### config.mk
export PLATFORM = asap7
export DESIGN_NAME = mtr_cmd_shaper
export DESIGN_NICKNAME = d
export VERILOG_FILES = /design/src/rtl/mtr_cmd_shaper.sv
export SDC_FILE = /design/constraint.sdc
export NUM_CORES = 1
export LEC_CHECK = 0
export ABC_AREA = 1
export BUFFER_PORTS_ARGS = -buffer_cell BUFx2_ASAP7_75t_R
export CAP_MARGIN = 25
export CORE_MARGIN = 1
export CORE_UTILIZATION = 29
export CORNER = BC
export CTS_BUF_LIST = BUFx4_ASAP7_75t_R
export CTS_CLUSTER_SIZE = 28
export DETAILED_ROUTE_END_ITERATION = 7
export RECOVER_POWER = 100
export SLEW_MARGIN = 25
export SYNTH_ARGS = -nofsm -noshare
export SYNTH_HDL_FRONTEND = slang
export SYNTH_HIERARCHICAL = 1
export SYNTH_MINIMUM_KEEP_SIZE = 0
export SYNTH_SLANG_ARGS = --single-unit
### constraint.sdc
# times in ps, capacitances in fF
create_clock -name clk -period 623 [get_ports clk]
set_clock_uncertainty 15 [all_clocks]
set_input_delay 124.6 -clock clk [delete_from_list [all_inputs] [get_ports clk]]
set_output_delay 124.6 -clock clk [all_outputs]
set_load 2 [all_outputs]
### src/rtl/mtr_cmd_shaper.sv
`default_nettype none
// ============================================================================
// Module   : mtr_cmd_shaper (with per-wheel helper mtr_cmd_side)
// Brief    : Converts signed per-wheel drive commands into magnitude/direction
//            motor-driver commands. Applies deadzone rejection, minimum-duty
//            offset, saturation and slew-rate limiting, and forces every
//            direction reversal through zero speed followed by a dwell period.
// Revision : 1.0 - initial release
// ============================================================================

// ----------------------------------------------------------------------------
// One wheel: target derivation plus the RUN / RAMP_DN / DWELL sequencer.
// ----------------------------------------------------------------------------
module mtr_cmd_side #(
    parameter int SLEW        = 16,
    parameter int DEADZONE    = 32,
    parameter int MIN_DUTY    = 128,
    parameter int DWELL_TICKS = 8
) (
    input  logic        clk,
    input  logic        rst_n,
    input  logic        tick_i,
    input  logic        en_i,
    input  logic [11:0] cmd_i,
    output logic [10:0] spd_o,
    output logic        rev_o,
    output logic [10:0] tgt_o,
    output logic        run_o
);

    localparam int          c_dw_w = $clog2(DWELL_TICKS + 1);
    localparam logic [10:0] c_slew = 11'(SLEW);

    typedef enum logic [1:0] {
        ST_RUN     = 2'd0,
        ST_RAMP_DN = 2'd1,
        ST_DWELL   = 2'd2
    } state_t;

    state_t              state_q;
    logic [10:0]         spd_q;
    logic                rev_q;
    logic [c_dw_w-1:0]   dwell_q;

    logic [11:0]         w_mag;
    logic [12:0]         w_sum;
    logic [10:0]         w_tgt;
    logic                w_tdir;

    // Target magnitude and requested direction from the latched command
    always_comb begin
        w_mag = cmd_i[11] ? (~cmd_i + 12'd1) : cmd_i;   // -2048 maps to 2048
        w_sum = {1'b0, w_mag} + 13'(MIN_DUTY);
        if ({20'd0, w_mag} < 32'(DEADZONE)) begin
            w_tgt = 11'd0;
        end else if (w_sum > 13'd2047) begin
            w_tgt = 11'h7FF;
        end else begin
            w_tgt = w_sum[10:0];
        end
        // A zero target never requests a reversal
        w_tdir = (w_tgt == 11'd0) ? rev_q : cmd_i[11];
    end

    // Sequencer: slew toward target, or ramp down and dwell before a flip
    always_ff @(posedge clk or negedge rst_n) begin
        if (!rst_n) begin
            state_q <= ST_RUN;
            spd_q   <= 11'd0;
            rev_q   <= 1'b0;
            dwell_q <= '0;
        end else if (!en_i) begin
            // Disabled: immediate zero speed, direction remembered
            state_q <= ST_RUN;
            spd_q   <= 11'd0;
        end else if (tick_i) begin
            case (state_q)
                ST_RUN: begin
                    if (w_tdir == rev_q) begin
                        if (spd_q < w_tgt) begin
                            spd_q <= ((w_tgt - spd_q) > c_slew) ? (spd_q + c_slew) : w_tgt;
                        end else begin
                            spd_q <= ((spd_q - w_tgt) > c_slew) ? (spd_q - c_slew) : w_tgt;
                        end
                    end else if (spd_q != 11'd0) begin
                        state_q <= ST_RAMP_DN;
                    end else begin
                        state_q <= ST_DWELL;
                        dwell_q <= c_dw_w'(DWELL_TICKS);
                    end
                end
                ST_RAMP_DN: begin
                    if (w_tdir == rev_q) begin
                        state_q <= ST_RUN;
                    end else if (spd_q <= c_slew) begin
                        spd_q   <= 11'd0;
                        state_q <= ST_DWELL;
                        dwell_q <= c_dw_w'(DWELL_TICKS);
                    end else begin
                        spd_q <= spd_q - c_slew;
                    end
                end
                ST_DWELL: begin
                    if (w_tdir == rev_q) begin
                        state_q <= ST_RUN;
                    end else if (dwell_q <= c_dw_w'(1)) begin
                        // Last dwell tick: flip direction while speed is zero
                        dwell_q <= '0;
                        rev_q   <= ~rev_q;
                        state_q <= ST_RUN;
                    end else begin
                        dwell_q <= dwell_q - c_dw_w'(1);
                    end
                end
                default: begin
                    state_q <= ST_RUN;
                end
            endcase
        end
    end

    assign spd_o = spd_q;
    assign rev_o = rev_q;
    assign tgt_o = w_tgt;
    assign run_o = (state_q == ST_RUN);

endmodule

// ----------------------------------------------------------------------------
// Top: command latch, slew-tick prescaler, two wheel instances, settled flag.
// ----------------------------------------------------------------------------
module mtr_cmd_shaper #(
    parameter int TICK_DIV    = 1024,
    parameter int SLEW        = 16,
    parameter int DEADZONE    = 32,
    parameter int MIN_DUTY    = 128,
    parameter int DWELL_TICKS = 8
) (
    input  logic        clk,
    input  logic        rst_n,
    input  logic [11:0] lft_cmd,
    input  logic [11:0] rght_cmd,
    input  logic        cmd_vld,
    input  logic        en,
    output logic [10:0] lft_spd,
    output logic [10:0] rght_spd,
    output logic        lft_rev,
    output logic        rght_rev,
    output logic        settled
);

    localparam int c_pw = $clog2(TICK_DIV);

    logic [c_pw-1:0] presc_q;
    logic [11:0]     lft_cmd_q;
    logic [11:0]     rght_cmd_q;
    logic            settled_q;

    logic            w_tick;
    logic [10:0]     w_lft_tgt;
    logic [10:0]     w_rght_tgt;
    logic            w_lft_run;
    logic            w_rght_run;

    assign w_tick = (presc_q == c_pw'(TICK_DIV - 1));

    // Free-running slew-tick prescaler
    always_ff @(posedge clk or negedge rst_n) begin
        if (!rst_n) begin
            presc_q <= '0;
        end else if (w_tick) begin
            presc_q <= '0;
        end else begin
            presc_q <= presc_q + c_pw'(1);
        end
    end

    // Capture both wheel commands on the strobe
    always_ff @(posedge clk or negedge rst_n) begin
        if (!rst_n) begin
            lft_cmd_q  <= 12'd0;
            rght_cmd_q <= 12'd0;
        end else if (cmd_vld) begin
            lft_cmd_q  <= lft_cmd;
            rght_cmd_q <= rght_cmd;
        end
    end

    mtr_cmd_side #(
        .SLEW        (SLEW),
        .DEADZONE    (DEADZONE),
        .MIN_DUTY    (MIN_DUTY),
        .DWELL_TICKS (DWELL_TICKS)
    ) u_lft (
        .clk    (clk),
        .rst_n  (rst_n),
        .tick_i (w_tick),
        .en_i   (en),
        .cmd_i  (lft_cmd_q),
        .spd_o  (lft_spd),
        .rev_o  (lft_rev),
        .tgt_o  (w_lft_tgt),
        .run_o  (w_lft_run)
    );

    mtr_cmd_side #(
        .SLEW        (SLEW),
        .DEADZONE    (DEADZONE),
        .MIN_DUTY    (MIN_DUTY),
        .DWELL_TICKS (DWELL_TICKS)
    ) u_rght (
        .clk    (clk),
        .rst_n  (rst_n),
        .tick_i (w_tick),
        .en_i   (en),
        .cmd_i  (rght_cmd_q),
        .spd_o  (rght_spd),
        .rev_o  (rght_rev),
        .tgt_o  (w_rght_tgt),
        .run_o  (w_rght_run)
    );

    // Settled: both wheels running and sitting on their targets
    always_ff @(posedge clk or negedge rst_n) begin
        if (!rst_n) begin
            settled_q <= 1'b1;
        end else begin
            settled_q <= w_lft_run & w_rght_run &
                         (lft_spd == w_lft_tgt) & (rght_spd == w_rght_tgt);
        end
    end

    assign settled = settled_q;

endmodule
`default_nettype wire

=== Word level (Yosys, flattened, before mapping) ===
Index checks and enable logic that the tools add are counted.

* Register bits after elaboration: 71
* Input bits: 28
* Output and inout port bits: 25
* Word-level logic and storage cells: 157

* $add $sub $neg: 15
* Magnitude comparators: 14
* Eq/ne operators: 32
* Muxes and demuxes: 59
* Bitwise gates (word level): 9
* Reduce and logical (&&, ||, !) cells: 16

{| class="wikitable"
|+ Operators with widths
! cell !! number
|-
| $mux W11 || 20
|-
| $mux W4 || 12
|-
| $gt A11 B5 Y1 const B || 4
|-
| $pmux W11 S2 || 2
|-
| $sub A11 B11 Y11 || 4
|-
| $mux W2 || 16
|-
| $add A12 B8 Y13 const B || 2
|-
| $gt A13 B11 Y1 const B || 2
|-
| $add A12 B1 Y12 const B || 2
|-
| $lt A12 B6 Y1 const B || 2
|-
| $mux W12 || 2
|-
| $not A12 Y12 || 2
|-
| $pmux W4 S3 || 2
|-
| $add A11 B5 Y11 const B || 2
|-
| $eq A11 B11 Y1 || 2
|-
| $le A11 B5 Y1 const B || 2
|-
| $logic_not A11 Y1 || 2
|-
| $lt A11 B11 Y1 || 2
|-
| $reduce_bool A11 Y1 || 2
|-
| $sub A11 B5 Y11 const B || 2
|-
| $ne A2 B2 Y1 const B || 8
|-
| $ne A4 B2 Y1 const B || 4
|-
| $reduce_and A4 Y1 || 4
|-
| $reduce_and A8 Y1 || 2
|-
| other kinds (19) || 41
|}

=== Logic depth before layout (Yosys ltp) ===
Gate-level depths: netlist (run 1).

* Depth after elaboration: 15
* Mapped depth: 28
* Depth with buffers taken out: 25

=== Hierarchy ===
Netlist (run 1), hierarchy kept.

{| class="wikitable"
|+ By module, submodules not included
! module !! instances !! cells each !! area each (µm²) !! seq. area each (µm²)
|-
| mtr_cmd_side (u_lft) || 1 || 495 || 55.900 || 6.823
|-
| mtr_cmd_side (u_rght) || 1 || 491 || 54.690 || 6.823
|-
| mtr_cmd_shaper || 1 || 239 || 30.093 || 13.268
|}

=== Worst setup path before layout (run 1) ===
No wires, ideal clock.

* Kind: reg-to-reg
* From: reg lft_cmd_q[0]
* To: reg u_lft.spd_q[0] (netlist: u_lft/spd_o[0])
* Setup time: 15.6 ps
* Arrival time: 445.4 ps
* Required time: 592.4 ps
* Setup slack: 146.9 ps
* Cell stages (with the launch flop): 23
* Buffers on the path: 1
* Period minus slack after synthesis: 476.1 ps
* Path through: DFFASRHQNx1 INVx1 NOR2x2 NAND2x2 NOR2x1 AOI21x1 NOR2x1 AOI21x1 NAND3x1 BUFx3 AOI21x1 NOR2x1 NAND2x2 OAI21x1 XOR2x2 OAI21x1 NAND3x1 NOR2x2 AOI21x1 NOR2x2 OAI21x1 NAND2x1 OAI21x1

* Longest elaborated chain between the ends: 15
* Elaborated cells on any way between the ends: 26
* Classes of those cells: 4 x add/sub; 5 x order compare; 3 x eq/ne; 11 x mux; 1 x bitwise; 2 x reduce/logical

{| class="wikitable"
|+ Ends and longest elaborated chain
! element !! line !! text
|-
| from (decl) || 155 || <nowiki>logic [11:0] lft_cmd_q;</nowiki>
|-
| from (signal assigned) || 184 || <nowiki>lft_cmd_q <= lft_cmd;</nowiki>
|-
| $not A12 Y12 || 52 || <nowiki>w_mag = cmd_i[11] ? (~cmd_i + 12'd1) : cmd_i;</nowiki>
|-
| $add A12 B1 Y12 || 52 ||
|-
| $mux W12 * || 52 ||
|-
| $add A12 B8 Y13 || 53 || <nowiki>w_sum = {1'b0, w_mag} + 13'(MIN_DUTY);</nowiki>
|-
| $gt A13 B11 Y1 || 56 || <nowiki>end else if (w_sum > 13'd2047) begin</nowiki>
|-
| $mux W11 || 56 ||
|-
| $mux W11 * || 54 || <nowiki>if ({20'd0, w_mag} < 32'(DEADZONE)) begin</nowiki>
|-
| $sub A11 B11 Y11, on equally long branches || 83, 81 ||
|-
| $gt A11 B5 Y1, on equally long branches || 83, 81 ||
|-
| $mux W11, on equally long branches || 83, 81 ||
|-
| $mux W11 || 80 || <nowiki>if (spd_q < w_tgt) begin</nowiki>
|-
| $mux W11 || 79 || <nowiki>if (w_tdir == rev_q) begin</nowiki>
|-
| $pmux W11 S2 || 77 || <nowiki>case (state_q)</nowiki>
|-
| $mux W11 || 76 || <nowiki>end else if (tick_i) begin</nowiki>
|-
| $mux W11 || 72 || <nowiki>end else if (!en_i) begin</nowiki>
|-
| to (signal assigned) || 81 || <nowiki>spd_q <= ((w_tgt - spd_q) > c_slew) ? (spd_q + c_slew) : w_tgt;</nowiki>
|-
| to (signal assigned) || 83 || <nowiki>spd_q <= ((spd_q - w_tgt) > c_slew) ? (spd_q - c_slew) : w_tgt;</nowiki>
|-
| to (signal assigned) || 100 || <nowiki>spd_q <= spd_q - c_slew;</nowiki>
|-
| to (decl) || 41 || <nowiki>logic [10:0] spd_q;</nowiki>
|}

Every way passes the cells marked *; elsewhere a longest branch is shown, timed or not. The select of a mux whose other input is x is not followed.
A chain may end at the register's enable or synchronous reset.

=== Final worst setup path (run 1) ===
* From: reg rght_cmd_q[0]
* To: reg u_rght.spd_q[6] (netlist: u_rght/spd_o[6])

* Longest elaborated chain between the ends: 15
* Elaborated cells on any way between the ends: 26
* Classes of those cells: 4 x add/sub; 5 x order compare; 3 x eq/ne; 11 x mux; 1 x bitwise; 2 x reduce/logical

{| class="wikitable"
|+ Ends and longest elaborated chain
! element !! line !! text
|-
| from (decl) || 156 || <nowiki>logic [11:0] rght_cmd_q;</nowiki>
|-
| from (signal assigned) || 185 || <nowiki>rght_cmd_q <= rght_cmd;</nowiki>
|-
| $not A12 Y12 || 52 ||
|-
| $add A12 B1 Y12 || 52 ||
|-
| $mux W12 * || 52 ||
|-
| $add A12 B8 Y13 || 53 ||
|-
| $gt A13 B11 Y1 || 56 ||
|-
| $mux W11 || 56 ||
|-
| $mux W11 * || 54 ||
|-
| $sub A11 B11 Y11, on equally long branches || 83, 81 ||
|-
| $gt A11 B5 Y1, on equally long branches || 83, 81 ||
|-
| $mux W11, on equally long branches || 83, 81 ||
|-
| $mux W11 || 80 ||
|-
| $mux W11 || 79 ||
|-
| $pmux W11 S2 || 77 ||
|-
| $mux W11 || 76 ||
|-
| $mux W11 || 72 ||
|-
| to (signal assigned) || 81 ||
|-
| to (signal assigned) || 83 ||
|-
| to (signal assigned) || 100 ||
|-
| to (decl) || 41 ||
|}

Marks and branches as above.

==> results of run 1 <==
==> kinds of logic (layout without fill, tap and decap cells) <==
group | after synthesis | count (layout)
compound gates | 333 | 333
xor+xnor | 91 | 91
buf+inv | 240 | 278
flops | 71 | 71
other cells | 3 | 71
simple gates | 487 | 487
==> registers in the layout, indices dropped and copies added (netlist names) <==
| name | cells |
|---|---|
| lft_cmd_q | 12 |
| presc_q | 10 |
| rght_cmd_q | 12 |
| settled | 1 |
| u_lft/dwell_q | 4 |
| u_lft/rev_o | 1 |
| u_lft/spd_o | 11 |
| u_lft/state_q | 2 |
| u_rght/dwell_q | 4 |
| u_rght/rev_o | 1 |
| u_rght/spd_o | 11 |
| u_rght/state_q | 2 |
==> worst max-delay path: cells and delay by family, from the launching register on <==
family,cells,cell delay [ps]
xor+xnor,1,27
flops,1,47
simple gates,16,314
buf+inv,3,52
compound gates,4,80
==> layout by cell type (no fill, tap or decap), types with 31 or more instances in the layout <==
cell | Yosys | layout
AOI21x1 | 108 | 108
NOR2x1 | 155 | 159
DFFASRHQNx1 | 71 | 71
NAND2x1 | 156 | 160
NAND3x1 | 31 | 31
AO21x1 | 66 | 67
INVx1 | 197 | 199
AND2x2 | 38 | 39
OAI21x1 | 119 | 119
BUFx2 | 22 | 54
TIEHIx1 | 3 | 71
XOR2x2 | 79 | 79
==> stage by stage <==
step	area [um^2]	util [%]	total power, mW	setup slack [ps]
floorplan	144	-	1.60	147
global placement	149	31.1	1.75	97.5
detailed placement	149	31.1	1.75	87.9
CTS	151	31.4	1.86	83.5
global route	150	31.3	1.93	40.6
finish	150	31.3	1.84	61.9
==> Yosys cell counts <==
cell type	n
AND2x2	38
AND2x4	2
AND3x1	29
AND4x1	4
AND5x1	3
AO21x1	66
AO21x2	1
AO22x1	2
AO32x1	4
AOI211x1	2
AOI21x1	108
AOI22x1	6
BUFx12f	1
BUFx2	22
BUFx3	4
BUFx4f	1
BUFx6f	4
DFFASRHQNx1	71
INVx1	197
INVx2	7
INVx3	4
NAND2x1	156
NAND2x2	19
NAND3x1	31
NAND3x2	3
NOR2x1	155
NOR2x2	19
NOR3x1	23
NOR3x2	1
OA211x2	1
OA21x2	22
OA22x2	2
OAI21x1	119
OR2x2	3
OR3x1	1
TIEHIx1	3
XNOR2x2	11
XOR2x1	1
XOR2x2	79
==> layer usage <==
layer | wire length [um] | part of all wire (%)
M6 | 0 | 0
M5 | 39 | 1.3
M2 | 1270 | 43
M3 | 1460 | 50
M4 | 146 | 5.0
M7 | 0 | 0
==> power breakdown <==
part           internal [mW]  switching (mW)
clock network         0.0450          0.0645
registers              0.175          0.0571
logic                  0.572           0.930
total                  0.792            1.05
==> final timing paths <==
kind	endpoint	slack [ps]
min in group asynchronous	u_lft/spd_o[9]	59
max in group asynchronous	rght_cmd_q[10]	382
worst max-delay path	u_rght/spd_o[6]	62
worst min register to register	presc_q[0]	21
worst max register to register	u_rght/spd_o[6]	62
worst min-delay path	presc_q[0]	21
==> final cells by class <==
| cell class | instances | area share [%] |
|---|---|---|
| sequential | 71 | 17.9 |
| clock buffer | 11 | 0.747 |
| tap | 162 | 3.14 |
| timing repair buffer | 54 | 2.62 |
| multi-input combinational | 911 | 67.1 |
| inverter | 208 | 6.18 |
| tie | 71 | 2.07 |
| clock inverter | 5 | 0.213 |
==> flow_summary.ini, run 1 <==
[cts]
cts_resized = 0
cts_num_sinks = 71
clk_latency_ps = 49
ctsHtreeMaxLevel = 3
cts_tree = done
cts_made_buffers = 9
cts_buffer_depth = 2
clockRootBuffer = BUFx4
cts-hold-fix-buffers = 0
clkTransAtPathRegs_ps = 19
postCtsSetupBuffers = 0

[layout]
register_area_um2 = 26.9
fin_nets = 1354
multi_input_area_um2 = 101
fill_cells = 2341
drive_above_1_share_pct = 20.4
syn2layout_area_growth_pct = 6.82
fin_cells = 1493
diodes = 0

[place]
gp_congestion = 0.574
io_buffers = 52
hpwl_um = 2460
dp_cells = 1476

[synthesis]
yosys.area.top_type = DFFASRHQNx1
synth_compound_area_share_pct = 26.3
synthAdderAreaFrac_pct = 0
yosys.area_share.simple_pct = 35.4
synth_area_um2 = 141
netlist.area_leader.share_pct = 19.1
synth_area_leaders = DFFASRHQNx1 19%, OAI21x1 9.9%, NAND2x1 9.7%, NOR2x1 9.6%, XOR2x2 9.0%
ys_seq_area_share_pct = 19.1
synth_area_per_cell_um2 = 0.115
synth_cell_types = 39
synth_xor_area_share_pct = 10.4
synth_comb_area_leader = simple AND/OR/NAND/NOR gates
yosys_warnings = 34
syn_inst = 1225
synth-seq-cells = 71

[global_route]
use_m2_pct = 15.3
globalRoutem3Util_pct = 12.8
grt_max_degree = 65
grt_use_m4_pct = 1.02
track_usage_pct = 6.20
grt_pass1_vias = 9222
overflow = 0
grt_pass1_wl_um = 4730
grt.busiest_layer = M2

[route]
via_count = 9885
drt-pass1-iter-count = 4
antenna_left = 0
viasPerCell = 6.62
wirelength_um = 2910
drt_iter0_drc = 191
routedWlPerCell_um = 1.95
drc = 0

[critical_path]
cp.required_ps = 642
cp_cell_sequence = INVx1, NOR2x1, NAND2x2, NOR2x1, AND2x2, NAND2x2, AND2x2, NAND2x1, INVx1, NAND2x1, AOI21x1, NOR2x1, NAND2x1, NOR2x1, AOI21x1, XOR2x2, NOR2x1, NAND3x2, OAI21x1, NAND2x1, INVx3, NAND2x1, NAND2x1, AOI21x1
cp_max_fo = 12
slowest_delay_ps = 47
crit_arrival_ps = 580
cp-startpoint = rght_cmd_q[0]
path_class = reg -> reg
rr_worst_depth = 24
path_common_cell = NAND2x1
r2r-start = rght_cmd_q[0]
crit_path_end_kind = flip-flop
crit_slowest_cell = DFFASRHQNx1
crit_path_start_kind = flip-flop

[hold_path]
holdCritStartpoint = presc_q[0]
hp-class = reg -> reg
whs_path_depth = 0

[flow_run]
maxCapViolations = 0

[floorplan]
die_area_um2 = 577
rows = 81
ioPinCount = 53
initial_core_util_pct = 29.3
core_um2 = 481
die_w_um = 24.0
die_h_um = 24.0

[sta]
rsz0062_at_grt = false
relSlewSlack_pct = 48.2
fin_hold_ws_ps = 21.2
fin_crit_ps = 561
worst_pin_slew_ps = 166
fin_crit_sh_pct = 90.1
setup_viol = 0
fin_tns_setup_ps = 0
fmax_ghz = 1.78
slew_viol_final = 0
finalHoldViolCount = 0

[pwr]
power.density_nw_per_um2 = 12300
leakagePower_nw = 84.2
vdd_drop_max_mv = 3.28

[outcome]
run_status = finished, final reports clean
No activity file was read; power rests on OpenSTA's default activity.
==> inputs of run 2 (changes only) <==
ABC_AREA = not set   (was 1)
CORE_MARGIN = not set   (was 1)
==> run 2 against run 1 <==
Compared with the run above: setup slack got worse by 9.6 ps; die area decreased by 1.9%; clock power about the same; critical path depth decreased by 9; core utilization decreased by 0.53 points; critical path type unchanged; largest cell class unchanged; highest routed layer unchanged.
==> flow_summary.ini, run 2 <==
[outcome]
run_status = finished, final reports clean

[critical_path]
crit_path_start_kind = flip-flop
crit_arrival_ps = 590
cp.required_ps = 643
path_class = reg -> reg
cp_max_fo = 20
crit_path_end_kind = flip-flop
cp-startpoint = rght_cmd_q[1]
r2r-start = rght_cmd_q[1]

[layout]
fin_nets = 1214
fill_cells = 2238
drive_above_1_share_pct = 34.2
syn2layout_area_growth_pct = 4.87
diodes = 0
stdcell_area_um2 = 144
reg_top3 = lft_cmd_q (12), rght_cmd_q (12)
final_cell_mix = 110 x INVx1, 103 x AO21x1, 71 x DFFASRHQNx1, 71 x TIEHIx1, 68 x AND2x2
final_common_cell = INVx1

[cts]
clkTransAtPathRegs_ps = 20
cts_resized = 0
clk_latency_ps = 49
cts_buffer_depth = 2
cts_made_buffers = 9
ctsHtreeMaxLevel = 3
clockRootBuffer = BUFx4
cts_num_sinks = 71
postCtsSetupBuffers = 0
cts-hold-fix-buffers = 0
cts_tree = done

[sta]
relSlewSlack_pct = 41.0
fin_tns_setup_ps = 0
setup_viol = 0
slew_viol_final = 0
fin_hold_ws_ps = 25.2
fin_crit_ps = 571
fmax_ghz = 1.75
worst_pin_slew_ps = 189
fin_crit_sh_pct = 91.6
finalHoldViolCount = 0
rsz0062_at_grt = false
final.setup.worst_slack_ps = 52.3

[global_route]
overflow = 0
globalRoutem3Util_pct = 13.9
grt_use_m4_pct = 1.37
grt_pass1_wl_um = 5110
use_m2_pct = 17.4
grt.busiest_layer = M2
grt_max_degree = 53
track_usage_pct = 6.95
grt_pass1_vias = 9387

[synthesis]
ys_seq_area_share_pct = 19.5
yosys_warnings = 34
syn_inst = 1124
synth-seq-cells = 71
async_flop_share_pct = 100
synth_area_um2 = 138
synth_area_leaders = DFFASRHQNx1 20%, XNOR2x2 6.9%, AO21x1 6.5%, AND2x2 4.3%, OA21x2 4.1%
synth_ff_type = DFFASRHQNx1
yosys.area.top_type = DFFASRHQNx1
synth_cell_types = 52
ys_top_cells_by_count = 110 x INVx1, 103 x AO21x1, 71 x DFFASRHQNx1, 67 x AND2x2, 65 x NOR2x1
synth.most_common_cell = INVx1
synth_area_per_cell_um2 = 0.123
netlist.area_leader.share_pct = 19.5

[floorplan]
initial_core_util_pct = 29.3
rows = 80
die_h_um = 23.8
die_area_um2 = 566
die_w_um = 23.8
core_um2 = 470
ioPinCount = 53

[hold_path]
hp-class = reg -> reg
holdCritStartpoint = presc_q[0]

[place]
io_buffers = 52
place_ws_ps = 80.3
hpwl_um = 2640
gp_congestion = 0.585
place_area_um2 = 143

[route]
wl_m2_um = 1370
via_count = 10800
viasPerCell = 8.02
m4WireLength_um = 271
drc = 0
routedWlPerCell_um = 2.45
wl_m3_um = 1620
drt_iter0_drc = 250
wirelength_um = 3310
drt-pass1-iter-count = 4
antenna_left = 0

[pwr]
leakagePower_nw = 83.7
vdd_drop_max_mv = 1.83
finalPower_mw = 1.32
power.density_nw_per_um2 = 9160

[flow_run]
maxCapViolations = 0
run 2: cell type report:
| class | count | area (um^2) | share of cell area (%) |
|---|---|---|---|
| clock buffer | 9 | 0.919 | 0.636 |
| clock inverter | 6 | 0.554 | 0.383 |
| inverter | 110 | 4.81 | 3.33 |
| multi-input combinational | 868 | 99.5 | 68.8 |
| sequential | 71 | 26.9 | 18.6 |
| tap | 160 | 4.67 | 3.23 |
| tie | 71 | 3.11 | 2.15 |
| timing repair buffer | 55 | 4.04 | 2.80 |
run 2: logic make-up after synthesis:
logic type	after synthesis	share of synthesized area, %
compound gates	378	33.8
other cells	3	0.0952
buf+inv	182	8.05
fa+ha+maj	10	0.952
simple gates	395	27.6
flops	71	19.5
xor+xnor	85	9.94
run 2: where the power goes:
| part | total [mW] | internal, mW | leakage, nW | switching (mW) |
|---|---|---|---|---|
| clock | 0.111 | 0.0413 | 1.11 | 0.0698 |
| combinational | 1.00 | 0.502 | 74.6 | 0.501 |
| sequential | 0.209 | 0.156 | 7.99 | 0.0539 |
run 2: layer usage:
metal	part of all wire, %	vias to the layer above
M7	0	-
M6	0	0
M5	1.3	0
M4	8.2	38
M3	49	634
M2	41	6037
M1	-	4116
run 2: critical path: stages (launching register included):
cell	delay (ps)
DFFASRHQNx1	47
INVx1	23
OR4x1	68
OR2x2	40
AO32x1	46
OR2x2	44
AND2x2	29
AO21x1	29
AO32x1	29
OR4x1	26
OR4x1	27
OR4x1	35
OA22x2	34
OR3x1	25
INVx1	14
AO21x2	18
run 2: final timing paths:
check,end,slack [ps],depth (start not counted)
hold / removal,presc_q[0],25,0
max in group asynchronous,u_lft/dwell_q[2],404,2
setup / recovery,u_rght/spd_o[2],52,15
min in group asynchronous,u_rght/spd_o[6],69,1
hold reg to reg,presc_q[0],25,0
setup reg to reg,u_rght/spd_o[2],52,15
run 2: metrics by stage:
stage	cells	utilization, %
after floorplan	1192	-
after global placement	1335	30.5
after detailed placement	1335	30.5
after CTS	1350	30.8
after global routing	1350	30.7
final	1350	30.7
==> inputs of run 3 (changes only) <==
PLACE_DENSITY_LB_ADDON = 0.1   (was not set)
clock period = 570 ps   (was 623 ps; I/O delays follow)
==> run 3 against run 2 <==
Compared with the run above: total power rose by 11%; clock-buffer cell count is the same; setup slack lost 27 ps; design area up 0.99%; combinational power rose by 11%; final cell count up 0.96%; global-route usage is 0.93 points higher; core utilization rose by 0.30 points; sequential power is 9% higher; wire length grew 14%; die area stayed put.
==> flow_summary.ini, run 3 (synthesized netlist as in run 2, its figures left out) <==
[global_route]
grt_pass1_wl_um = 5620
grt_pass1_vias = 9486
overflow = 0
track_usage_pct = 7.88
grt_max_degree = 49

[sta]
fin_crit_sh_pct = 95.5
setup_viol = 0
fin_tns_setup_ps = 0
slew_viol_final = 0
relSlewSlack_pct = 37.6
fin_crit_ps = 545
finalHoldViolCount = 0
fmax_ghz = 1.84
rsz0062_at_grt = false
worst_pin_slew_ps = 200

[critical_path]
r2r-start = rght_cmd_q[1]
rr_worst_depth = 16
cp_cell_sequence = INVx1, OR4x1, BUFx2, NAND3x1, AO32x1, OR2x2, AO21x1, AOI221x1, AO32x1, OR4x1, OR4x1, OR4x1, OA22x2, OR3x1, INVx1, AO21x2
cp.required_ps = 591
path_common_cell = OR4x1
path_class = reg -> reg
crit_end = u_rght/spd_o[0]
r2r_end = u_rght/spd_o[0]
slowest_delay_ps = 50
cp-startpoint = rght_cmd_q[1]
cp_max_fo = 20
crit_path_end_kind = flip-flop
reg2reg_slack_ps = 25
crit_arrival_ps = 565
crit_slowest_cell = OR4x1
crit_path_start_kind = flip-flop

[layout]
reg_top3 = lft_cmd_q (12), rght_cmd_q (12)
drive_above_1_share_pct = 35.0
syn2layout_area_growth_pct = 5.91
final_cell_mix = 110 x INVx1, 104 x AO21x1, 71 x DFFASRHQNx1, 71 x TIEHIx1, 67 x AND2x2
fin_cells = 1363
fin_nets = 1227
diodes = 0
fill_cells = 2310
final_common_cell = INVx1
fin_util_pct = 31.0

[cts]
cts_made_buffers = 9
clkTransAtPathRegs_ps = 20
cts_resized = 0
cts-hold-fix-buffers = 0
cts_buffer_depth = 2
clk_latency_ps = 50
cts_num_sinks = 71
cts_tree = done
clockRootBuffer = BUFx4
ctsHtreeMaxLevel = 3
postCtsSetupBuffers = 0

[outcome]
run_status = finished, final reports clean

[place]
dp_cells = 1348
io_buffers = 52
hpwl_um = 2980
gp_congestion = 0.582

[route]
wirelength_um = 3760
drt-pass1-iter-count = 4
drc = 0
antenna_left = 0
drt_iter0_drc = 240
m4WireLength_um = 191
routedWlPerCell_um = 2.76
wl_m2_um = 1800
via_count = 11000
viasPerCell = 8.06
wl_m3_um = 1730

[pwr]
finalPower_mw = 1.46
power.density_nw_per_um2 = 10000
vdd_drop_max_mv = 2.70
leakagePower_nw = 84.9

[floorplan]
initial_core_util_pct = 29.3
rows = 80
ioPinCount = 53
die_w_um = 23.8
core_um2 = 470
die_h_um = 23.8
die_area_um2 = 566

[hold_path]
hp-class = reg -> reg

[flow_run]
maxCapViolations = 0
## run 3: layer usage
layer  track usage, %  share of wire, %  vias to the layer above
M7                  0                 0                        -
M6                  0                 0                        0
M5               1.01               1.0                        0
M4               1.38               5.1                       30
M3               14.7                46                      434
M2               21.3                48                     6373
M1                  -                 -                     4142
## run 3: layout make-up
cell class	count	area, um^2	share of cell area [%]
tap	160	4.67	3.20
multi-input combinational	868	99.6	68.3
clock buffer	9	0.919	0.629
clock inverter	6	0.758	0.520
inverter	110	4.81	3.30
timing repair buffer	68	5.15	3.53
sequential	71	26.9	18.4
tie	71	3.11	2.13
## run 3: worst min-delay path by stage
stage	from	slack, ps	cells past startpoint	endpoint
global placement	presc_q[0]	28	0	presc_q[0]
finish	presc_q[0]	25	0	presc_q[0]
detailed placement	presc_q[0]	28	0	presc_q[0]
CTS	presc_q[0]	26	0	presc_q[0]
global route	presc_q[0]	27	0	presc_q[0]
floorplan	presc_q[0]	25	0	presc_q[0]
## run 3: worst max-delay path: cells and delay by family (launching register included)
family	cells	cell delay, ps
flip-flops	1	46
AO/OA/AOI/OAI	6	168
AND/OR/NAND/NOR	7	218
buffers and inverters	3	70
## run 3: metrics by stage
step / setup WS, ps / hold slack [ps] / area [um^2]
5_1_grt: 13.5 / 26.6 / 146
4_1_cts: 36.5 / 25.6 / 146
2_1_floorplan: 87.4 / 25.4 / 141
6_report: 25.4 / 25.3 / 146
3_5_place_dp: 42.0 / 28.0 / 144
3_3_place_gp: 42.1 / 27.8 / 144
## run 3: power by group
| part | total (mW) | leakage, nW | switching (mW) | internal [mW] |
|---|---|---|---|---|
| combinational | 1.11 | 75.8 | 0.559 | 0.553 |
| sequential | 0.228 | 7.99 | 0.0581 | 0.170 |
| clock | 0.124 | 1.11 | 0.0791 | 0.0452 |
